<file path="config.mk">
export PLATFORM = asap7
export DESIGN_NAME = bcd_lap_timer
export DESIGN_NICKNAME = d
export VERILOG_FILES = /design/src/rtl/bcd_lap_timer.sv
export SDC_FILE = /design/constraint.sdc
export NUM_CORES = 1
export LEC_CHECK = 0
export BUFFER_PORTS_ARGS = -buffer_cell BUFx2_ASAP7_75t_R
export CORE_ASPECT_RATIO = 0.75
export CORE_MARGIN = 2
export CORE_UTILIZATION = 45
export CORNER = BC
export DETAILED_ROUTE_END_ITERATION = 6
export PLACE_DENSITY = 0.63
export SYNTH_ARGS = -nofsm -noshare
export SYNTH_HDL_FRONTEND = slang
export SYNTH_SLANG_ARGS = --single-unit
</file>
<file path="constraint.sdc">
# times in ps, capacitances in fF
create_clock -name clk -period 460 [get_ports clk]
set_input_delay 46 -clock clk [delete_from_list [all_inputs] [get_ports clk]]
set_output_delay 46 -clock clk [all_outputs]
set_load 0.5 [all_outputs]
</file>
<file path="src/rtl/bcd_lap_timer.sv">
// rtl/bcd_lap_timer.sv - BCD HH:MM:SS.hh stopwatch with lap capture and live/hold/recall view
module bcd_lap_timer #(
    parameter int LAP_DEPTH  = 4,
    parameter int HOLD_TICKS = 200
) (
    input  logic        clk,
    input  logic        reset,
    input  logic        tick,
    input  logic        clear,
    input  logic        lap,
    input  logic        recall,
    output logic [31:0] data,
    output logic [1:0]  view_mode,
    output logic [2:0]  lap_count,
    output logic [2:0]  lap_index,
    output logic        overflow
);

    localparam int HW = $clog2(HOLD_TICKS + 1);

    typedef enum logic [1:0] {LIVE = 2'b00, HOLD = 2'b01, RECALL = 2'b10} viewState_t;

    viewState_t     state, nState;
    logic [31:0]    liveTime, nLive, liveInc, nData, holdVal, recallVal;
    logic [31:0]    slots [LAP_DEPTH];
    logic [HW-1:0]  holdCnt, nHold;
    logic [2:0]     holdIdx, nHoldIdx, nCount, nIdx;
    logic           nOvf, wrap, doWrite;

    // Ripple carry through the digits; s10 and m10 roll over at 5, the rest at 9.
    function automatic logic [32:0] bcdInc(input logic [31:0] t);
        logic [31:0] r;
        logic        carry;
        logic [3:0]  lim;
        logic [3:0]  d;
        r     = t;
        carry = 1'b1;
        for (int i = 0; i < 8; i++) begin
            lim = (i == 3 || i == 5) ? 4'd5 : 4'd9;
            d   = t[i*4 +: 4];
            if (carry) begin
                if (d == lim) begin
                    r[i*4 +: 4] = 4'd0;
                end else begin
                    r[i*4 +: 4] = d + 4'd1;
                    carry       = 1'b0;
                end
            end
        end
        return {carry, r};
    endfunction

    always_comb begin
        {wrap, liveInc} = bcdInc(liveTime);
        nLive    = liveTime;
        nOvf     = overflow;
        nState   = state;
        nCount   = lap_count;
        nIdx     = lap_index;
        nHold    = holdCnt;
        nHoldIdx = holdIdx;
        doWrite  = 1'b0;
        if (clear) begin
            nLive    = '0;
            nOvf     = 1'b0;
            nState   = LIVE;
            nCount   = '0;
            nIdx     = '0;
            nHold    = '0;
            nHoldIdx = '0;
        end else begin
            if (tick) begin
                nLive = liveInc;
                if (wrap) nOvf = 1'b1;
            end
            if (lap) begin
                if (lap_count < 3'(LAP_DEPTH)) begin
                    doWrite  = 1'b1;
                    nCount   = lap_count + 3'd1;
                    nHoldIdx = lap_count;
                end else begin
                    nHoldIdx = 3'(LAP_DEPTH - 1);
                end
                nState = HOLD;
                nHold  = HW'(HOLD_TICKS);
                nIdx   = '0;
            end else if (recall) begin
                case (state)
                    LIVE: if (lap_count != 3'd0) begin
                        nState = RECALL;
                        nIdx   = '0;
                    end
                    HOLD: begin
                        nState = RECALL;
                        nIdx   = '0;
                        nHold  = '0;
                    end
                    RECALL: if (lap_index < lap_count - 3'd1) begin
                        nIdx = lap_index + 3'd1;
                    end else begin
                        nState = LIVE;
                        nIdx   = '0;
                    end
                    default: nState = LIVE;
                endcase
            end else if (state == HOLD && tick) begin
                if (holdCnt <= HW'(1)) begin
                    nState = LIVE;
                    nHold  = '0;
                end else begin
                    nHold = holdCnt - HW'(1);
                end
            end
        end

        holdVal   = '0;
        recallVal = '0;
        for (int i = 0; i < LAP_DEPTH; i++) begin
            if (nHoldIdx == 3'(i)) holdVal = slots[i];
            if (nIdx == 3'(i))     recallVal = slots[i];
        end

        // A slot being written this cycle is not visible in slots[] yet, so show the capture source.
        case (nState)
            HOLD:    nData = doWrite ? liveTime : holdVal;
            RECALL:  nData = recallVal;
            default: nData = nLive;
        endcase
    end

    always_ff @(posedge clk or posedge reset) begin
        if (reset) begin
            state     <= LIVE;
            liveTime  <= '0;
            data      <= '0;
            lap_count <= '0;
            lap_index <= '0;
            overflow  <= 1'b0;
            holdCnt   <= '0;
            holdIdx   <= '0;
            for (int i = 0; i < LAP_DEPTH; i++) slots[i] <= '0;
        end else begin
            state     <= nState;
            liveTime  <= nLive;
            data      <= nData;
            lap_count <= nCount;
            lap_index <= nIdx;
            overflow  <= nOvf;
            holdCnt   <= nHold;
            holdIdx   <= nHoldIdx;
            for (int i = 0; i < LAP_DEPTH; i++) begin
                if (doWrite && lap_count == 3'(i)) slots[i] <= liveTime;
            end
        end
    end

    assign view_mode = state;

endmodule

</file>
<file path="asap7_excerpts/config.mk">
# Excerpt of asap7/config.mk
# The design's config.mk overrides what is set with ?=.
export DONT_USE_CELLS          = *x1p*_ASAP7* *xp*_ASAP7*
export DONT_USE_CELLS          += SDF* ICG*
export MIN_ROUTING_LAYER       ?= M2
export MIN_CLK_ROUTING_LAYER   ?= M4
export MAX_ROUTING_LAYER       ?= M7
</file>
<file path="asap7_excerpts/tech.lef">
# Excerpt of asap7/lef/asap7_tech_1x_201209.lef
LAYER M2
  TYPE ROUTING ;
  DIRECTION HORIZONTAL ;
  WIDTH 0.018 ;
  PITCH 0.045 0.036 ;
END M2
LAYER M3
  TYPE ROUTING ;
  DIRECTION VERTICAL ;
  PITCH 0.036 ;
  WIDTH 0.018 ;
END M3
LAYER M4
  TYPE ROUTING ;
  DIRECTION HORIZONTAL ;
  PITCH 0.048 ;
  WIDTH 0.024 ;
END M4
LAYER M5
  TYPE ROUTING ;
  DIRECTION VERTICAL ;
  PITCH 0.048 ;
  WIDTH 0.024 ;
END M5
LAYER M6
  TYPE ROUTING ;
  DIRECTION HORIZONTAL ;
  PITCH 0.064 ;
  WIDTH 0.032 ;
END M6
LAYER M7
  TYPE ROUTING ;
  DIRECTION VERTICAL ;
  PITCH 0.064 ;
  WIDTH 0.032 ;
  TYPE ROUTING ;
  DIRECTION VERTICAL ;
END M7
# Excerpt of asap7/lef/asap7sc7p5t_28_R_1x_220121a.lef
SITE asap7sc7p5t
  CLASS CORE ;
  SIZE 0.054 BY 0.270 ;
END asap7sc7p5t
</file>
<file path="asap7_excerpts/setRC.tcl">
# Excerpt of asap7/setRC.tcl
# kohm/um and fF/um, for estimates until the routed wires are extracted.
set_layer_rc -layer M2 -resistance 4.62311E-02 -capacitance 1.84542E-01
set_layer_rc -layer M3 -resistance 3.63251E-02 -capacitance 1.53955E-01
set_layer_rc -layer M4 -resistance 2.03083E-02 -capacitance 1.89434E-01
set_layer_rc -layer M5 -resistance 1.93005E-02 -capacitance 1.71593E-01
set_layer_rc -layer M6 -resistance 1.18619E-02 -capacitance 1.76146E-01
set_layer_rc -layer M7 -resistance 1.25311E-02 -capacitance 1.47030E-01
set_wire_rc -signal -resistance 3.23151E-02 -capacitance 1.73323E-01
set_wire_rc -clock -resistance 5.13971E-02 -capacitance 1.44549E-01
</file>
<file path="asap7_excerpts/cells.lib">
/* An excerpt, not the whole library; the values are those that the flow read. It holds, for a
   selection of cell families, the type with the most total area after synthesis of run 1. It also
   covers part of the worst setup path after layout of run 1. Delay tables are given for some arcs
   of that path, cut to the rows and columns near its slews and loads. Where several tables fit an
   arc's edges, the slowest sets its delay; tables that set no delay on this path are left out.
   Units and nominal conditions, the same in each file, are given once. Everything else is left out.
   */
/* asap7/lib/NLDM/asap7sc7p5t_AO_RVT_FF_nldm_211120.lib.gz */
library (asap7sc7p5t_AO_RVT_FF_nldm_211120) {
  delay_model : table_lookup;
  capacitive_load_unit (1,ff);
  leakage_power_unit : "1pW";
  time_unit : "1ps";
  voltage_unit : "1V";
  input_threshold_pct_fall : 50;
  input_threshold_pct_rise : 50;
  nom_temperature : 0;
  nom_voltage : 0.77;
  output_threshold_pct_fall : 50;
  output_threshold_pct_rise : 50;
  slew_lower_threshold_pct_fall : 10;
  slew_lower_threshold_pct_rise : 10;
  slew_upper_threshold_pct_fall : 90;
  slew_upper_threshold_pct_rise : 90;
  operating_conditions (PVT_0P77V_0C) {
    process : 1;
    temperature : 0;
    voltage : 0.77;
  }
  lu_table_template (delay_template_7x7_x1) {
    variable_1 : input_net_transition;
    variable_2 : total_output_net_capacitance;
  }
  cell (AO222x2_ASAP7_75t_R) {
    area : 0.17496;
    pin (Y) {
      direction : output;
      function : "(A1 * A2) + (B1 * B2) + (C1 * C2)";
      timing () {
        related_pin : "B2";
        timing_sense : positive_unate;
        timing_type : combinational;
        when : "(A1 * !A2 * B1 * C1 * !C2)";
        cell_fall (delay_template_7x7_x1) {
          index_1 ("5, 10");
          index_2 ("1.44, 2.88");
          values ( \
            "30.3932, 33.5369", \
            "31.5812, 34.7253" \
          );
        }
      }
    }
    pin (A1) {
      direction : input;
      capacitance : 0.612009;
      rise_capacitance : 0.604263;
      fall_capacitance : 0.612009;
    }
    pin (A2) {
      direction : input;
      capacitance : 0.577875;
      rise_capacitance : 0.577875;
      fall_capacitance : 0.577731;
    }
    pin (B1) {
      direction : input;
      capacitance : 0.608173;
      rise_capacitance : 0.601094;
      fall_capacitance : 0.608173;
    }
    pin (B2) {
      direction : input;
      capacitance : 0.561761;
      rise_capacitance : 0.561761;
      fall_capacitance : 0.56087;
    }
    pin (C1) {
      direction : input;
      capacitance : 0.652363;
      rise_capacitance : 0.652363;
      fall_capacitance : 0.652259;
    }
    pin (C2) {
      direction : input;
      capacitance : 0.609353;
      rise_capacitance : 0.609353;
      fall_capacitance : 0.602179;
    }
  }
}
/* asap7/lib/NLDM/asap7sc7p5t_INVBUF_RVT_FF_nldm_220122.lib.gz */
library (asap7sc7p5t_INVBUF_RVT_FF_nldm_211120) {
  lu_table_template (delay_template_7x7_x1) {
    variable_1 : input_net_transition;
    variable_2 : total_output_net_capacitance;
  }
  cell (INVx2_ASAP7_75t_R) {
    area : 0.05832;
    pin (Y) {
      direction : output;
      function : "!A";
      timing () {
        related_pin : "A";
        timing_sense : negative_unate;
        timing_type : combinational;
        cell_fall (delay_template_7x7_x1) {
          index_1 ("10, 20");
          index_2 ("23.04, 46.08, 92.16");
          values ( \
            "31.1912, 57.9566, 111.218", \
            "34.3626, 60.9401, 114.352" \
          );
        }
      }
    }
    pin (A) {
      direction : input;
      capacitance : 1.32045;
      rise_capacitance : 1.31949;
      fall_capacitance : 1.32045;
    }
  }
}
/* asap7/lib/NLDM/asap7sc7p5t_OA_RVT_FF_nldm_211120.lib.gz */
library (asap7sc7p5t_OA_RVT_FF_nldm_211120) {
  lu_table_template (delay_template_7x7_x1) {
    variable_1 : input_net_transition;
    variable_2 : total_output_net_capacitance;
  }
  cell (OA211x2_ASAP7_75t_R) {
    area : 0.11664;
    pin (Y) {
      direction : output;
      function : "(A1 * B * C) + (A2 * B * C)";
      timing () {
        related_pin : "A2";
        timing_sense : positive_unate;
        timing_type : combinational;
        cell_fall (delay_template_7x7_x1) {
          index_1 ("10, 20, 40");
          index_2 ("1.44, 2.88");
          values ( \
            "23.5575, 26.3436", \
            "26.6167, 29.4031", \
            "32.2548, 35.0184" \
          );
        }
      }
    }
    pin (A1) {
      direction : input;
      capacitance : 0.541166;
      rise_capacitance : 0.536639;
      fall_capacitance : 0.541166;
    }
    pin (A2) {
      direction : input;
      capacitance : 0.570419;
      rise_capacitance : 0.570067;
      fall_capacitance : 0.570419;
    }
    pin (B) {
      direction : input;
      capacitance : 0.437017;
      rise_capacitance : 0.437017;
      fall_capacitance : 0.430291;
    }
    pin (C) {
      direction : input;
      capacitance : 0.447261;
      rise_capacitance : 0.447261;
      fall_capacitance : 0.439142;
    }
  }
  cell (OA21x2_ASAP7_75t_R) {
    area : 0.10206;
    leakage_power () {
      value : 118.393;
    }
    pin (Y) {
      direction : output;
      function : "(A1 * B) + (A2 * B)";
    }
    pin (A1) {
      direction : input;
      capacitance : 0.618357;
      rise_capacitance : 0.61012;
      fall_capacitance : 0.618357;
    }
    pin (A2) {
      direction : input;
      capacitance : 0.64849;
      rise_capacitance : 0.64849;
      fall_capacitance : 0.648421;
    }
    pin (B) {
      direction : input;
      capacitance : 0.636321;
      rise_capacitance : 0.636321;
      fall_capacitance : 0.629252;
    }
  }
}
/* asap7/lib/NLDM/asap7sc7p5t_SIMPLE_RVT_FF_nldm_211120.lib.gz */
library (asap7sc7p5t_SIMPLE_RVT_FF_nldm_250407) {
  lu_table_template (delay_template_7x7) {
    variable_1 : input_net_transition;
    variable_2 : total_output_net_capacitance;
  }
  cell (AND2x2_ASAP7_75t_R) {
    area : 0.08748;
    pin (Y) {
      direction : output;
      function : "(A * B)";
      timing () {
        related_pin : "A";
        timing_sense : positive_unate;
        timing_type : combinational;
        cell_rise (delay_template_7x7) {
          index_1 ("20, 40");
          index_2 ("1.44, 2.88, 5.76, 11.52");
          values ( \
            "17.3846, 19.9057, 24.2429, 32.1739", \
            "19.8962, 22.4671, 26.8813, 34.9042" \
          );
        }
      }
    }
    pin (A) {
      direction : input;
      capacitance : 0.565527;
      rise_capacitance : 0.565527;
      fall_capacitance : 0.554236;
    }
    pin (B) {
      direction : input;
      capacitance : 0.577011;
      rise_capacitance : 0.576139;
      fall_capacitance : 0.577011;
    }
  }
  cell (NAND2x1_ASAP7_75t_R) {
    area : 0.08748;
    cell_leakage_power : 73.0228;
    leakage_power () {
      value : 73.0228;
    }
    pin (Y) {
      direction : output;
      function : "(!A) + (!B)";
    }
    pin (A) {
      direction : input;
      capacitance : 1.07898;
      rise_capacitance : 1.07898;
      fall_capacitance : 1.04531;
    }
    pin (B) {
      direction : input;
      capacitance : 1.08055;
      rise_capacitance : 1.07894;
      fall_capacitance : 1.08055;
    }
  }
  cell (NAND2x2_ASAP7_75t_R) {
    area : 0.1458;
    pin (Y) {
      direction : output;
      function : "(!A) + (!B)";
      timing () {
        related_pin : "B";
        timing_sense : negative_unate;
        timing_type : combinational;
        cell_rise (delay_template_7x7) {
          index_1 ("80, 160");
          index_2 ("11.52, 23.04, 46.08");
          values ( \
            "42.9056, 61.3501, 92.3147", \
            "58.3301, 82.613, 119.963" \
          );
        }
      }
    }
    pin (A) {
      direction : input;
      capacitance : 2.09909;
      rise_capacitance : 2.09909;
      fall_capacitance : 2.03619;
    }
    pin (B) {
      direction : input;
      capacitance : 2.22176;
      rise_capacitance : 2.21795;
      fall_capacitance : 2.22176;
    }
  }
}
/* asap7/lib/NLDM/asap7sc7p5t_SEQ_RVT_FF_nldm_220123.lib */
library (asap7sc7p5t_SEQ_RVT_FF_nldm_220123) {
  lu_table_template (delay_template_7x7) {
    variable_1 : input_net_transition;
    variable_2 : total_output_net_capacitance;
  }
  cell (DFFASRHQNx1_ASAP7_75t_R) {
    area : 0.37908;
    leakage_power () {
      value : 190.671;
    }
    pin (QN) {
      direction : output;
      function : "IQN";
      timing () {
        related_pin : "CLK";
        timing_sense : non_unate;
        timing_type : rising_edge;
        cell_rise (delay_template_7x7) {
          index_1 ("5, 10, 20");
          index_2 ("2.88, 5.76");
          values ( \
            "46.3054, 55.9834", \
            "47.8334, 57.5094", \
            "50.5411, 60.2201" \
          );
        }
      }
    }
    pin (CLK) {
      direction : input;
      capacitance : 0.503152;
      rise_capacitance : 0.503152;
      fall_capacitance : 0.502958;
    }
    pin (D) {
      direction : input;
      capacitance : 0.623429;
      rise_capacitance : 0.623429;
      fall_capacitance : 0.620511;
    }
    pin (RESETN) {
      direction : input;
      capacitance : 0.802909;
      rise_capacitance : 0.802909;
      fall_capacitance : 0.800303;
    }
    pin (SETN) {
      direction : input;
      capacitance : 1.16446;
      rise_capacitance : 1.16211;
      fall_capacitance : 1.16446;
    }
    ff (IQN,IQNN) {
      clear : "!SETN";
      clocked_on : "CLK";
      next_state : "!D";
      preset : "!RESETN";
    }
  }
}
</file>
== Yosys cells after proc, flatten, opt, wreduce, memory -nomap -nowiden ==
Index checks and enable logic that the tools add are counted.
Storage, ports and cells
  register bits: 212
  latch bits: 0
  bits in writable memories: 0
  ROM bits: 0
  input port bits: 6
  output and inout bits: 41
  word-level logic and storage cells: 141
  memories kept: 0
Operators by class
  $add $sub $neg: 12
  multiply operators: 0
  divide/modulo/power cells: 0
  magnitude comparators: 3
  eq/ne operators: 22
  shift operators: 0
  mux-type cells: 74
  bitwise gates (word level): 0
  reductions and logical operators: 18
Operators with widths (count)
  $mux W32: 11
  $pmux W32 S2: 1
  $mux W4: 15
  $mux W8: 6
  $mux W3: 11
  $add A4 B1 Y4 const B: 8
  $eq A4 B4 Y1 const B: 6
  $mux W1: 21
  $eq A3 B2 Y1 const B: 6
  $mux W2: 7
  $eq A3 B1 Y1 const B: 3
  $logic_not A3 Y1: 3
  $pmux W3 S3: 1
  $eq A4 B3 Y1 const B: 2
  $le A8 B1 Y1 const B: 1
  $reduce_bool A2 Y1: 4
  $sub A8 B1 Y8 const B: 1
  $add A3 B1 Y3 const B: 2
  $pmux W2 S3: 1
  $reduce_and A2 Y1: 3
  $logic_and A1 B1 Y1: 5
  $eq A2 B1 Y1 const B: 2
  $eq A2 B2 Y1 const B: 2
  $ne A4 B3 Y1 const B: 1
  6 further kinds: 6

== Longest topological paths before layout ==
Gate-level depths: netlist of run 1.
  depth in word-level cells: 13
  gate-level depth with buffers: 13
  mapped depth without buffers: 9

== Least setup slack after synthesis of run 1 ==
OpenSTA, ideal clock, no wires.
  path kind: reg2reg
  start: register lap_count[1]
  end: register data[0]
  library setup time: 14.6 ps
  arrival time: 280.9 ps
  data required time: 445.4 ps
  path slack: 164.5 ps
  cell stages (with the launch flop): 12
  buffers on the path: 3
  clock period less this slack: 295.5 ps
  path through: DFFASRHQNx1 > BUFx6f > AND2x4 > XNOR2x1 > AOI221x1 > AOI211x1 > OR2x2 > BUFx6f > AND4x2 > BUFx3 > AO32x1 > AO21x2
Between the ends
  word-level cells in the longest chain between the ends: 13
  elaborated cells between the ends (all ways): 42
  those cells by class: 1 x add/sub; 2 x order compare; 8 x eq/ne; 28 x mux; 3 x reduce/logical
RTL lines
  start, declared: RTL line 14  | output logic [2:0] lap_count,
  start signal, assigned: RTL line 146  | lap_count <= nCount;
  $sub A3 B1 Y3: RTL line 98  | RECALL: if (lap_index < lap_count - 3'd1) begin
  $lt A3 B3 Y1: RTL line 98
  $mux W3: RTL line 98
  $pmux W3 S3: RTL line 88  | case (state)
  $mux W3: RTL line 87  | end else if (recall) begin
  $mux W3: RTL line 76  | if (lap) begin
  $mux W3: RTL line 63  | if (clear) begin
  $logic_not A3 Y1: RTL line 120  | if (nIdx == 3'(i)) recallVal = slots[i];
  $mux W32 (4 in series): RTL line 120
  $pmux W32 S2 (*): RTL line 124  | case (nState)
  named net nData[0]: RTL line 24  | logic [31:0] liveTime, nLive, liveInc, nData, holdVal, recallVal;
  end signal, assigned: RTL line 145  | data <= nData;
  end, declared: RTL line 12  | output logic [31:0] data,
Mark *: on every way through the listed nets, which the timed path passes. The rest lies on a longest branch.
A chain may end at the register's enable or synchronous reset.

== Worst setup path after layout of run 1 ==
  start: register lap_count[2]
  end: register data[7]
The elaborated chain is that of the path after synthesis.

== The excerpt's cells in the synthesized netlist of run 1 ==
Cells by type
  DFFASRHQNx1: count 212, total area 80.365 um2
  NAND2x1: count 196, total area 17.146 um2
  OA21x2: count 134, total area 13.676 um2
  OA211x2: count 38, total area 4.432 um2
  AND2x2: count 47, total area 4.112 um2
  AO222x2: count 18, total area 3.149 um2
  NAND2x2: count 1, total area 0.146 um2
  INVx2: count 1, total area 0.058 um2
  other types (35): count 655, total area 58.320 um2
  total: count 1302, total area 181.404 um2

== Cell delays on the worst setup path of the routed design of run 1 ==
Loads are pin plus wire capacitance. Wire resistance can move a delay away from a plain table lookup.
Start of the path
  path kind: reg2reg
  clock arrival at the launching flip-flop: 60.7 ps
Arc by arc
  DFFASRHQNx1: pins CLK to QN, edge in and out rise to rise, wire delay to the input 0.0 ps, input transition 12.8 ps, fanout 5, load 4.78 fF, cell delay 54.8 ps
  AND2x2: pins A to Y, edge in and out rise to rise, wire delay to the input 0.3 ps, input transition 39.9 ps, fanout 5, load 4.36 fF, cell delay 24.6 ps
  AO221x1: pins B1 to Y, edge in and out rise to rise, wire delay to the input 0.3 ps, input transition 17.9 ps, fanout 2, load 2.40 fF, cell delay 25.9 ps
  INVx2: pins A to Y, edge in and out rise to fall, wire delay to the input 0.2 ps, input transition 20.0 ps, fanout 26, load 36.35 fF, cell delay 46.0 ps
  NAND2x2: pins B to Y, edge in and out fall to rise, wire delay to the input 7.5 ps, input transition 102.9 ps, fanout 17, load 28.87 fF, cell delay 73.1 ps
  OAI22x1: pins A2 to Y, edge in and out rise to fall, wire delay to the input 9.3 ps, input transition 113.4 ps, fanout 1, load 0.64 fF, cell delay 16.9 ps
  OA211x2: pins A2 to Y, edge in and out fall to fall, wire delay to the input 0.0 ps, input transition 23.4 ps, fanout 1, load 0.71 fF, cell delay 26.1 ps
  AO21x1: pins B to Y, edge in and out fall to fall, wire delay to the input 0.1 ps, input transition 10.7 ps, fanout 1, load 0.64 fF, cell delay 16.0 ps
  AO222x2: pins B2 to Y, edge in and out fall to fall, wire delay to the input 0.0 ps, input transition 7.9 ps, fanout 1, load 0.67 fF, cell delay 29.4 ps
  AO21x2: pins B to Y, edge in and out fall to fall, wire delay to the input 0.0 ps, input transition 11.1 ps, fanout 1, load 0.67 fF, cell delay 18.2 ps
End of the path
  arrival time: 409.7 ps
  data required time: 513.2 ps
  path slack: 103.5 ps

==> impl_metrics.tcl, run 1 <==
set metrics [dict create \
    grt_pass1_wl_mm 7.082 \
    synth_cell_types 43 \
    pwr_density_cell_nw_per_um2 11090 \
    min_path_type "input port to flop" \
    layout-drive-gt1-share 0.2578 \
    viasPerCell 8.523 \
    grt_max_degree 73 \
    wl_m4_um 699 \
    dp_cells 1607 \
    syn_inst 1302 \
    cts_tree "done" \
    r2r_start "lap_count[2]" \
    finalMaxSlewViolations 0 \
    pin_count 47 \
    yosys.area.top_type "DFFASRHQNx1" \
    status "complete, no violations" \
    whs_endpoint "holdCnt[7]" \
    cts.htree.levels 1 \
    route.detailed.drc 0 \
    r2r_end "data[7]" \
    ir_worst_vdd_v 0.004083 \
    synth_top_cell_area_share 0.4430 \
    dpl_worst_slack_ps 102.3 \
    cts-hold-fix-buffers 0 \
    grt.total_usage 0.09692 \
    crit_required_ps 513 \
    vias 13867 \
    grt_pass1_vias 11562 \
    cp_data_arrival_time_ps 410 \
    first_pass_iters 4 \
    overflow 0 \
    core.rowCount 63 \
    first_iter_violations 474 \
    slew_headroom 0.2814 \
    hold_violations 0 \
    holdPathStages 2 \
    clockBufferDepth 3 \
    layout.nets 1502 \
    start_util 0.4614 \
    multiInputGateArea_sq_um 85.83 \
    n_fill_cell 2091 \
    yosysSeqAreaShare 0.4430 \
    start_kind "flop" \
    swShare 0.3217 \
    finalWirelength_mm 4.838 \
    cp-startpoint "lap_count[2]" \
    finalWorstSetupSlack_ps 103.5 \
    path_clk_slew_ps 13 \
    worst_setup_path_end_kind "flop" \
    setup_viol 0 \
    p_sw_mw 0.7033 \
    setup_tns_ps 0 \
    wl_m2_mm 1.857 \
    post-dp-hpwl_mm 2.926 \
    place_congestion 0.5659 \
    postSynthAreaPerCell_sq_um 0.1393 \
    p_clk_frac 0.245 \
    antenna_cells 0 \
    die_w_um 27.18 \
    cts_resized 0 \
    cts_setup_buffers 0 \
    synth_common_cells "DFFASRHQNx1 (212), NAND2x1 (196), INVx1 (164)" \
    die_area_sq_um 581.4 \
    antenna_left 0 \
    rsz0062_at_grt "false" \
    p_seq_frac 0.449 \
    comb_power_share 0.306 \
    synthToLayoutAreaGrowth_pct 8.688 \
    m3_length_mm 2.208 \
    r2r_slack_ps 104 \
    root_buffer "BUFx8" \
    worstRegToRegCells 9 \
    yosys-top-cells-area "DFFASRHQNx1 (44%), NAND2x1 (9.5%), OA21x2 (7.5%)" \
    period_needed_ps 356.5 \
    finalCritPeriodShare 0.7750 \
    p_int_mw 1.483 \
    clock_latency_ps 62 \
    yosysWarningCount 1 \
    path_max_fanout 26 \
    yosysMostFrequentCell "DFFASRHQNx1" \
    die_h_um 21.39 \
    max_freq_mhz 2805 \
    worstHoldStart "clear" \
    core_sq_um 393.1 \
    tightest_slew_ps 230.0 \
    seq_area_sq_um 80.37 \
    fin_skew_ps 6.239 \
    final_cells 1627 \
    port_buffers 46 \
    avgRoutedWirePerCell_um 2.974 \
    cts_made_buffers 13 \
    ys_seq_elements 212 \
    ys_async_sr_fraction 1.000 \
    path_class "flop to flop" \
    highest_layer "M5" \
    p_leak_nw 97.61 \
    cts.sinks 212 \
    drv_cap 0 \
    netlist_area_sq_um 181.4 \
    synthFlopType "DFFASRHQNx1" \
]
stage by stage:
stage | total power [mW] | util | instance area, sq um | hold slack (ps)
after floorplan | 1.575 | - | 190.6 | 38.09
after global placement | 1.648 | 0.4892 | 192.3 | 39.35
after detailed placement | 1.653 | 0.4892 | 192.3 | 39.80
after CTS | 2.183 | 0.5015 | 197.2 | 0.4847
after global routing | 2.248 | 0.5015 | 197.2 | 2.558
final | 2.186 | 0.5015 | 197.2 | 3.927
kinds of logic (layout without fill, tap and decap cells):
kind of cell / Yosys count / in the layout / synth area share
buffers and inverters: 269 / 257 / 0.08383
other: 1 / 212 / 0.0002411
and+or+nand+nor: 371 / 371 / 0.1857
AOI/OAI and AO/OA: 433 / 433 / 0.2732
xor gates and xnor gates: 15 / 15 / 0.01334
adders and majority gates: 1 / 1 / 0.0007234
DFF: 212 / 212 / 0.4430
critical path, stage by stage, from the launching register on:
cell	delay [ps]
DFFASRHQNx1	55
AND2x2	25
AO221x1	26
INVx2	46
NAND2x2	73
OAI22x1	17
OA211x2	26
AO21x1	16
AO222x2	29
AO21x2	18
layer usage:
| metal | track usage | vias to the layer above |
|---|---|---|
| M1 | - | 4680 |
| M2 | 0.2511 | 7868 |
| M3 | 0.1847 | 1238 |
| M4 | 0.02784 | 81 |
| M5 | 0.009551 | 0 |
| M6 | 0 | 0 |
| M7 | 0 | - |
cell usage in the layout, fill, tap and decap left out, drive strengths merged, types with 24 or more instances in the layout:
master	count
AO21	92
OA211	38
OR3	35
AOI21	25
TIEHI	212
AO32	50
OA21	134
AND2	48
AND3	24
INV	166
DFFASRHQN	212
AO221	37
BUF	91
NAND2	197
flip-flops by register name (all words and copies together) (netlist names):
name       cells
slots        128
holdCnt        8
data          32
liveTime      32
view_mode      2
lap_count      3
lap_index      3
overflow       1
holdIdx        3
worst max path at each step:
stage | to | slack [ps] | cells past startpoint
finish | data[7] | 104 | 9
global route | data[5] | 99 | 8
detailed placement | data[5] | 102 | 8
floorplan | data[0] | 12 | 1
global placement | data[5] | 106 | 8
CTS | data[5] | 100 | 8
cell type report:
cell class | instances | area share
Clock buffer | 19 | 0.02411
Tie cell | 212 | 0.04703
Tap cell | 126 | 0.01863
Sequential cell | 212 | 0.4076
Clock inverter | 1 | 0.0004437
Inverter | 165 | 0.03683
Multi-Input combinational cell | 820 | 0.4353
Timing Repair Buffer | 72 | 0.03002
power by group through the flow:
| stage | sequential (mW) | clock (mW) | combinational (mW) |
|---|---|---|---|
| 6_report | 0.981 | 0.536 | 0.669 |
| 5_1_grt | 0.990 | 0.559 | 0.699 |
| 4_1_cts | 0.981 | 0.538 | 0.664 |
| 3_5_place_dp | 0.990 | 0 | 0.663 |
| 3_3_place_gp | 0.993 | 0 | 0.655 |
| 2_1_floorplan | 0.980 | 0 | 0.595 |
Power figures use the tool's default switching activity.
==> run 2: changes to the inputs <==
--- a/config.mk
+++ b/config.mk
@@ -5,13 +5,14 @@
 export SDC_FILE = /design/constraint.sdc
 export NUM_CORES = 1
 export LEC_CHECK = 0
+export ABC_AREA = 1
 export BUFFER_PORTS_ARGS = -buffer_cell BUFx2_ASAP7_75t_R
 export CORE_ASPECT_RATIO = 0.75
 export CORE_MARGIN = 2
 export CORE_UTILIZATION = 45
 export CORNER = BC
 export DETAILED_ROUTE_END_ITERATION = 6
-export PLACE_DENSITY = 0.63
+export PLACE_DENSITY = 0.6
 export SYNTH_ARGS = -nofsm -noshare
 export SYNTH_HDL_FRONTEND = slang
 export SYNTH_SLANG_ARGS = --single-unit
==> constraint.sdc (replaced) <==
# times in ps, capacitances in fF
create_clock -name clk -period 357 [get_ports clk]
set_input_delay 35.7 -clock clk [delete_from_list [all_inputs] [get_ports clk]]
set_output_delay 35.7 -clock clk [all_outputs]
set_load 0.5 [all_outputs]
==> run 2 against run 1 <==
Net effect: core utilization increased by 0.13 points; area after synthesis increased by 9.6%; flip-flop and latch count is the same; combinational power down 53%; worst setup slack lost 64 ps; sequential power down 28%; clock skew increased by 1.1 ps; clock power rose by 27%; synthesized cell count rose by 13%; critical path type unchanged; largest power group unchanged; highest routed layer unchanged.
==> impl_metrics.tcl, run 2 <==
set metrics [dict create \
    status "complete, no violations" \
    netlist_area_sq_um 198.9 \
    largest_reg_flops 128 \
    grt_pass1_vias 12183 \
    pin_count 47 \
    ys_seq_elements 212 \
    total_power_mw 1.695 \
    finalWirelength_mm 4.739 \
    rsz0062_at_grt "false" \
    final_common_cell "INVx1" \
    crit_required_ps 411 \
    yosys.area.top_type "DFFASRHQNx1" \
    antenna_cells 0 \
    layout-drive-gt1-share 0.1262 \
    ys_async_sr_fraction 1.000 \
    hold_violations 0 \
    finalMaxSlewViolations 0 \
    yosysWarningCount 1 \
    synthFlopType "DFFASRHQNx1" \
    drv_cap 0 \
    pwr_density_cell_nw_per_um2 7821 \
    syn_inst 1472 \
    max_freq_mhz 3151 \
    layout_common_cells "INVx1 (217), DFFASRHQNx1 (212), TIEHIx1 (212), NOR2x1 (177), AO21x1 (167)" \
    grt_pass1_wl_mm 7.148 \
    post-dp-hpwl_mm 3.132 \
    n_fill_cell 2296 \
    p_leak_nw 111.1 \
    synth_cell_types 39 \
    dpl_cell_area_sq_um 211.8 \
    start_kind "flop" \
    yosys-top-cells-area "DFFASRHQNx1 (40%), NAND3x1 (8.6%), NOR2x1 (7.8%)" \
    avgRoutedWirePerCell_um 2.592 \
    final_area_sq_um 216.8 \
    cts_resized 0 \
    yosysSeqAreaShare 0.4040 \
    postSynthAreaPerCell_sq_um 0.1351 \
    cts.htree.levels 1 \
    first_pass_iters 4 \
    viasPerCell 7.508 \
    min_path_type "input port to async pin" \
    die_area_sq_um 627.9 \
    cts_made_buffers 13 \
    core_sq_um 431.1 \
    die_w_um 28.28 \
    root_buffer "BUFx8" \
    finalCritPeriodShare 0.8891 \
    multiInputGateArea_sq_um 99.84 \
    seq_area_sq_um 80.37 \
    clockBufferDepth 3 \
    overflow 0 \
    fin_skew_ps 7.328 \
    start_util 0.4614 \
    first_iter_violations 284 \
    layout.nets 1697 \
    place_congestion 0.5769 \
    cts_tree "done" \
    dp_cells 1805 \
    setup_tns_ps 0 \
    port_buffers 46 \
    final_cells 1828 \
    reg_top3 "slots: 128 flops, data: 32 flops, liveTime: 32 flops" \
    clock_latency_ps 63 \
    cts.sinks 212 \
    whs_ps 0.6836 \
    path_class "flop to flop" \
    path_max_fanout 26 \
    core.rowCount 66 \
    tightest_slew_ps 160.6 \
    period_needed_ps 317.4 \
    slew_headroom 0.4981 \
    m3_length_mm 2.273 \
    wl_m2_mm 1.952 \
    worst_setup_path_end_kind "flop" \
    grt_max_degree 66 \
    setup_viol 0 \
    regMostFlops "slots" \
    synth_common_cells "INVx1 (218), DFFASRHQNx1 (212), NOR2x1 (177)" \
    die_h_um 22.21 \
    path_clk_slew_ps 14 \
    antenna_left 0 \
    cp_data_arrival_time_ps 372 \
    grt.total_usage 0.09057 \
    yosysMostFrequentCell "INVx1" \
    synth_top_cell_area_share 0.4040 \
    vias 13724 \
    route.detailed.drc 0 \
    synthToLayoutAreaGrowth_pct 8.987 \
    ir_worst_vdd_v 0.004028 \
    wl_m4_um 458 \
]
run 2: changes by cell type after synthesis, moves of 36 or more:
cell     change
AO21x1      +95
OA21x2     -103
AO221x1     -36
NAND3x1    +106
NAND2x1     -65
INVx1       +54
OAI21x1     +89
NOR2x1     +154
AO32x1      -47
run 2: stage by stage:
step	utilization	setup WS, ps
after global placement	0.4914	51.68
after global routing	0.5028	27.21
after detailed placement	0.4914	44.70
final	0.5028	39.59
after floorplan	-	87.00
after CTS	0.5028	40.81
run 2: per-layer routing:
layer / share of wire / global-route usage / vias to the layer above
M6: 0 / 0 / 0
M1: - / - / 4976
M7: 0 / 0 / -
M5: 0.011 / 0.007965 / 0
M2: 0.41 / 0.2260 / 7920
M4: 0.097 / 0.02115 / 64
M3: 0.48 / 0.1841 / 764
run 2: worst max-delay path, stage by stage (launching register included):
cell,delay [ps]
DFFASRHQNx1,63
NAND2x2,23
NOR2x1,18
AND2x2,20
AO21x1,22
NAND2x1,16
INVx1,9
OAI21x1,15
NOR2x2,15
BUFx6f,28
NAND3x1,23
NAND2x1,11
OAI21x1,14
NAND2x1,10
run 2: timing repair:
action,CTS,global route
endpoints found under the setup margin,0,0
endpoints found under the hold margin,16,0
hold buffers,3,0
setup buffers,0,0
run 2: worst paths after layout:
check,from,endpoint,slack (ps),cells after the start
worst max-delay path,lap_count[1],data[9],40,13
worst min-delay path,reset,slots[71],0.7,3
worst max register to register,lap_count[1],data[9],40,13
worst min register to register,holdCnt[4],holdCnt[4],41,1
max in group asynchronous,reset,slots[56],238,4
min in group clk,lap,holdCnt[7],7,3
run 2: cell families after synthesis:
kind of cell | synth area share
AOI/OAI and AO/OA | 0.2243
xor gates and xnor gates | 0.004911
buffers and inverters | 0.09419
DFF | 0.4040
other | 0.0002199
and+or+nand+nor | 0.2723
run 2: area by class of cell:
class | count | area share
Sequential cell | 212 | 0.3707
Inverter | 223 | 0.04580
Timing Repair Buffer | 96 | 0.04056
Clock buffer | 16 | 0.02018
Tie cell | 212 | 0.04278
Tap cell | 132 | 0.01776
Multi-Input combinational cell | 933 | 0.4606
Clock inverter | 4 | 0.001614
run 2: power breakdown:
| part | switching, mW | leakage [nW] | internal (mW) |
|---|---|---|---|
| Clock | 0.328 | 4.59 | 0.351 |
| Sequential | 0.0650 | 22.1 | 0.639 |
| Combinational | 0.198 | 84.4 | 0.115 |
| Total | 0.591 | 111 | 1.10 |
==> run 3: changes to the inputs <==
==> constraint.sdc (replaced) <==
# times in ps, capacitances in fF
create_clock -name clk -period 350 [get_ports clk]
set_input_delay 35 -clock clk [delete_from_list [all_inputs] [get_ports clk]]
set_output_delay 35 -clock clk [all_outputs]
set_load 0.5 [all_outputs]
==> run 3 against run 2 <==
Net effect: the flow now finishes with violations (negative hold slack); sequential share of layout area shrank 0.25 points; wire length is 1.2% higher; final cell count rose by 0.60%; critical path type unchanged; critical endpoint is now data[20]; largest cell class unchanged; highest routed layer unchanged.
==> impl_metrics.tcl, run 3 (synthesis results as in run 2) <==
set metrics [dict create \
    cts_made_buffers 14 \
    layout.nets 1705 \
    post-dp-hpwl_mm 3.171 \
    port_buffers 46 \
    fin_skew_ps 7.760 \
    clock_latency_ps 65 \
    slew_headroom 0.4467 \
    whs_ps -0.3704 \
    viasPerCell 7.512 \
    largest_reg_flops 128 \
    setup_viol 0 \
    final_common_cell "INVx1" \
    start_util 0.4614 \
    path_max_fanout 11 \
    cts.htree.levels 1 \
    finalWirelength_mm 4.796 \
    worstRegToRegCells 12 \
    tightest_slew_ps 177.1 \
    clockBufferDepth 3 \
    reg_top3 "slots: 128 flops, data: 32 flops, liveTime: 32 flops" \
    regMostFlops "slots" \
    finalCritPeriodShare 0.9516 \
    core.rowCount 66 \
    core_sq_um 431.1 \
    min_path_type "input port to async pin" \
    avgRoutedWirePerCell_um 2.608 \
    place_congestion 0.5680 \
    ir_worst_vdd_v 0.004128 \
    period_needed_ps 333.1 \
    route.detailed.drc 0 \
    die_w_um 28.28 \
    die_h_um 22.21 \
    grt_pass1_wl_mm 7.233 \
    antenna_left 0 \
    critPathMostFrequentCell "NAND2x1" \
    status "finished with violations" \
    drv_cap 0 \
    first_pass_iters 4 \
    r2r_start "lap_count[1]" \
    grt.total_usage 0.09162 \
    layout-drive-gt1-share 0.1318 \
    synthToLayoutAreaGrowth_pct 9.720 \
    slowest_stage "DFFASRHQNx1" \
    path_clk_slew_ps 20 \
    p_leak_nw 112.6 \
    pwr_density_cell_nw_per_um2 8253 \
    n_fill_cell 2314 \
    finalMaxSlewViolations 0 \
    r2r_end "data[20]" \
    crit_path_max_incr_delay_ps 65 \
    max_freq_mhz 3002 \
    path_class "flop to flop" \
    violations "negative hold slack" \
    r2r_slack_ps 17 \
    setup_tns_ps 0 \
    die_area_sq_um 627.9 \
    cp_cell_sequence "NAND2x2, NOR2x1, AND2x2, AO21x1, NAND2x1, OAI21x1, INVx1, BUFx6f, NAND3x1, NAND2x1, OAI21x1, NAND2x1" \
    cts_tree "done" \
    layout_common_cells "INVx1 (217), DFFASRHQNx1 (212), TIEHIx1 (212), NOR2x1 (177), AO21x1 (167)" \
    start_kind "flop" \
    grt_max_degree 70 \
    first_iter_violations 371 \
    pin_count 47 \
    grt_pass1_vias 12256 \
    worst_setup_path_end_kind "flop" \
    rsz0062_at_grt "false" \
    root_buffer "BUFx8" \
    hold_violations 1 \
    overflow 0 \
    crit_required_ps 396 \
    cts.sinks 212 \
    antenna_cells 0 \
    vias 13815 \
    cp_data_arrival_time_ps 379 \
]
## run 3: worst max path at each step
stage | from | endpoint | slack, ps | cells after the start
2_1_floorplan | lap_count[0] | data[13] | 80 | 12
3_3_place_gp | lap_count[1] | data[20] | 38 | 12
3_5_place_dp | lap_count[1] | data[20] | 33 | 12
4_1_cts | lap_count[1] | data[20] | 26 | 12
5_1_grt | lap_count[1] | data[8] | 12 | 12
6_report | lap_count[1] | data[20] | 17 | 12
## run 3: area by class of cell
| cell class | count | area [sq um] | area share |
|---|---|---|---|
| Clock buffer | 22 | 5.147 | 0.02358 |
| Timing Repair Buffer | 103 | 9.346 | 0.04282 |
| Tap cell | 132 | 3.849 | 0.01764 |
| Clock inverter | 2 | 0.4811 | 0.002205 |
| Sequential cell | 212 | 80.37 | 0.3683 |
| Tie cell | 212 | 9.273 | 0.04249 |
| Inverter | 223 | 9.929 | 0.04550 |
| Multi-Input combinational cell | 933 | 99.84 | 0.4575 |
## run 3: critical path: cells and delay by family, from the launching register on
kind / cells / cell delay [ps]
flops: 1 / 65
compound gates: 3 / 49
buf+inv: 2 / 72
simple gates: 7 / 112
## run 3: power breakdown
| part | total, mW | switching, mW | internal [mW] |
|---|---|---|---|
| logic | 0.322 | 0.203 | 0.119 |
| clock network | 0.761 | 0.353 | 0.408 |
| registers | 0.718 | 0.0654 | 0.653 |
| total | 1.80 | 0.621 | 1.18 |
## run 3: what timing repair did
item                      CTS  global route
gates resized for setup     0             0
hold buffers                3             0
setup buffers               0             0
hold endpoints to repair   15             0
## run 3: through the flow
stage / utilization / power [mW] / area (sq um) / std cells / setup WS (ps)
after detailed placement: 0.4927 / 1.052 / 212.4 / 1812 / 33.07
after global placement: 0.4927 / 1.050 / 212.4 / 1812 / 37.80
after CTS: 0.5062 / 1.808 / 218.2 / 1839 / 25.87
final: 0.5062 / 1.801 / 218.2 / 1839 / 16.94
after floorplan: - / 1.003 / 208.1 / 1683 / 80.00
after global routing: 0.5062 / 1.852 / 218.2 / 1839 / 11.90
## run 3: metal layers
| metal | vias to the layer above | wire [um] | global-route usage |
|---|---|---|---|
| M7 | - | 0 | 0 |
| M6 | 0 | 0 | 0 |
| M5 | 0 | 58 | 0.008222 |
| M4 | 52 | 445 | 0.01895 |
| M3 | 776 | 2327 | 0.1860 |
| M2 | 7993 | 1964 | 0.2311 |
| M1 | 4994 | - | - |
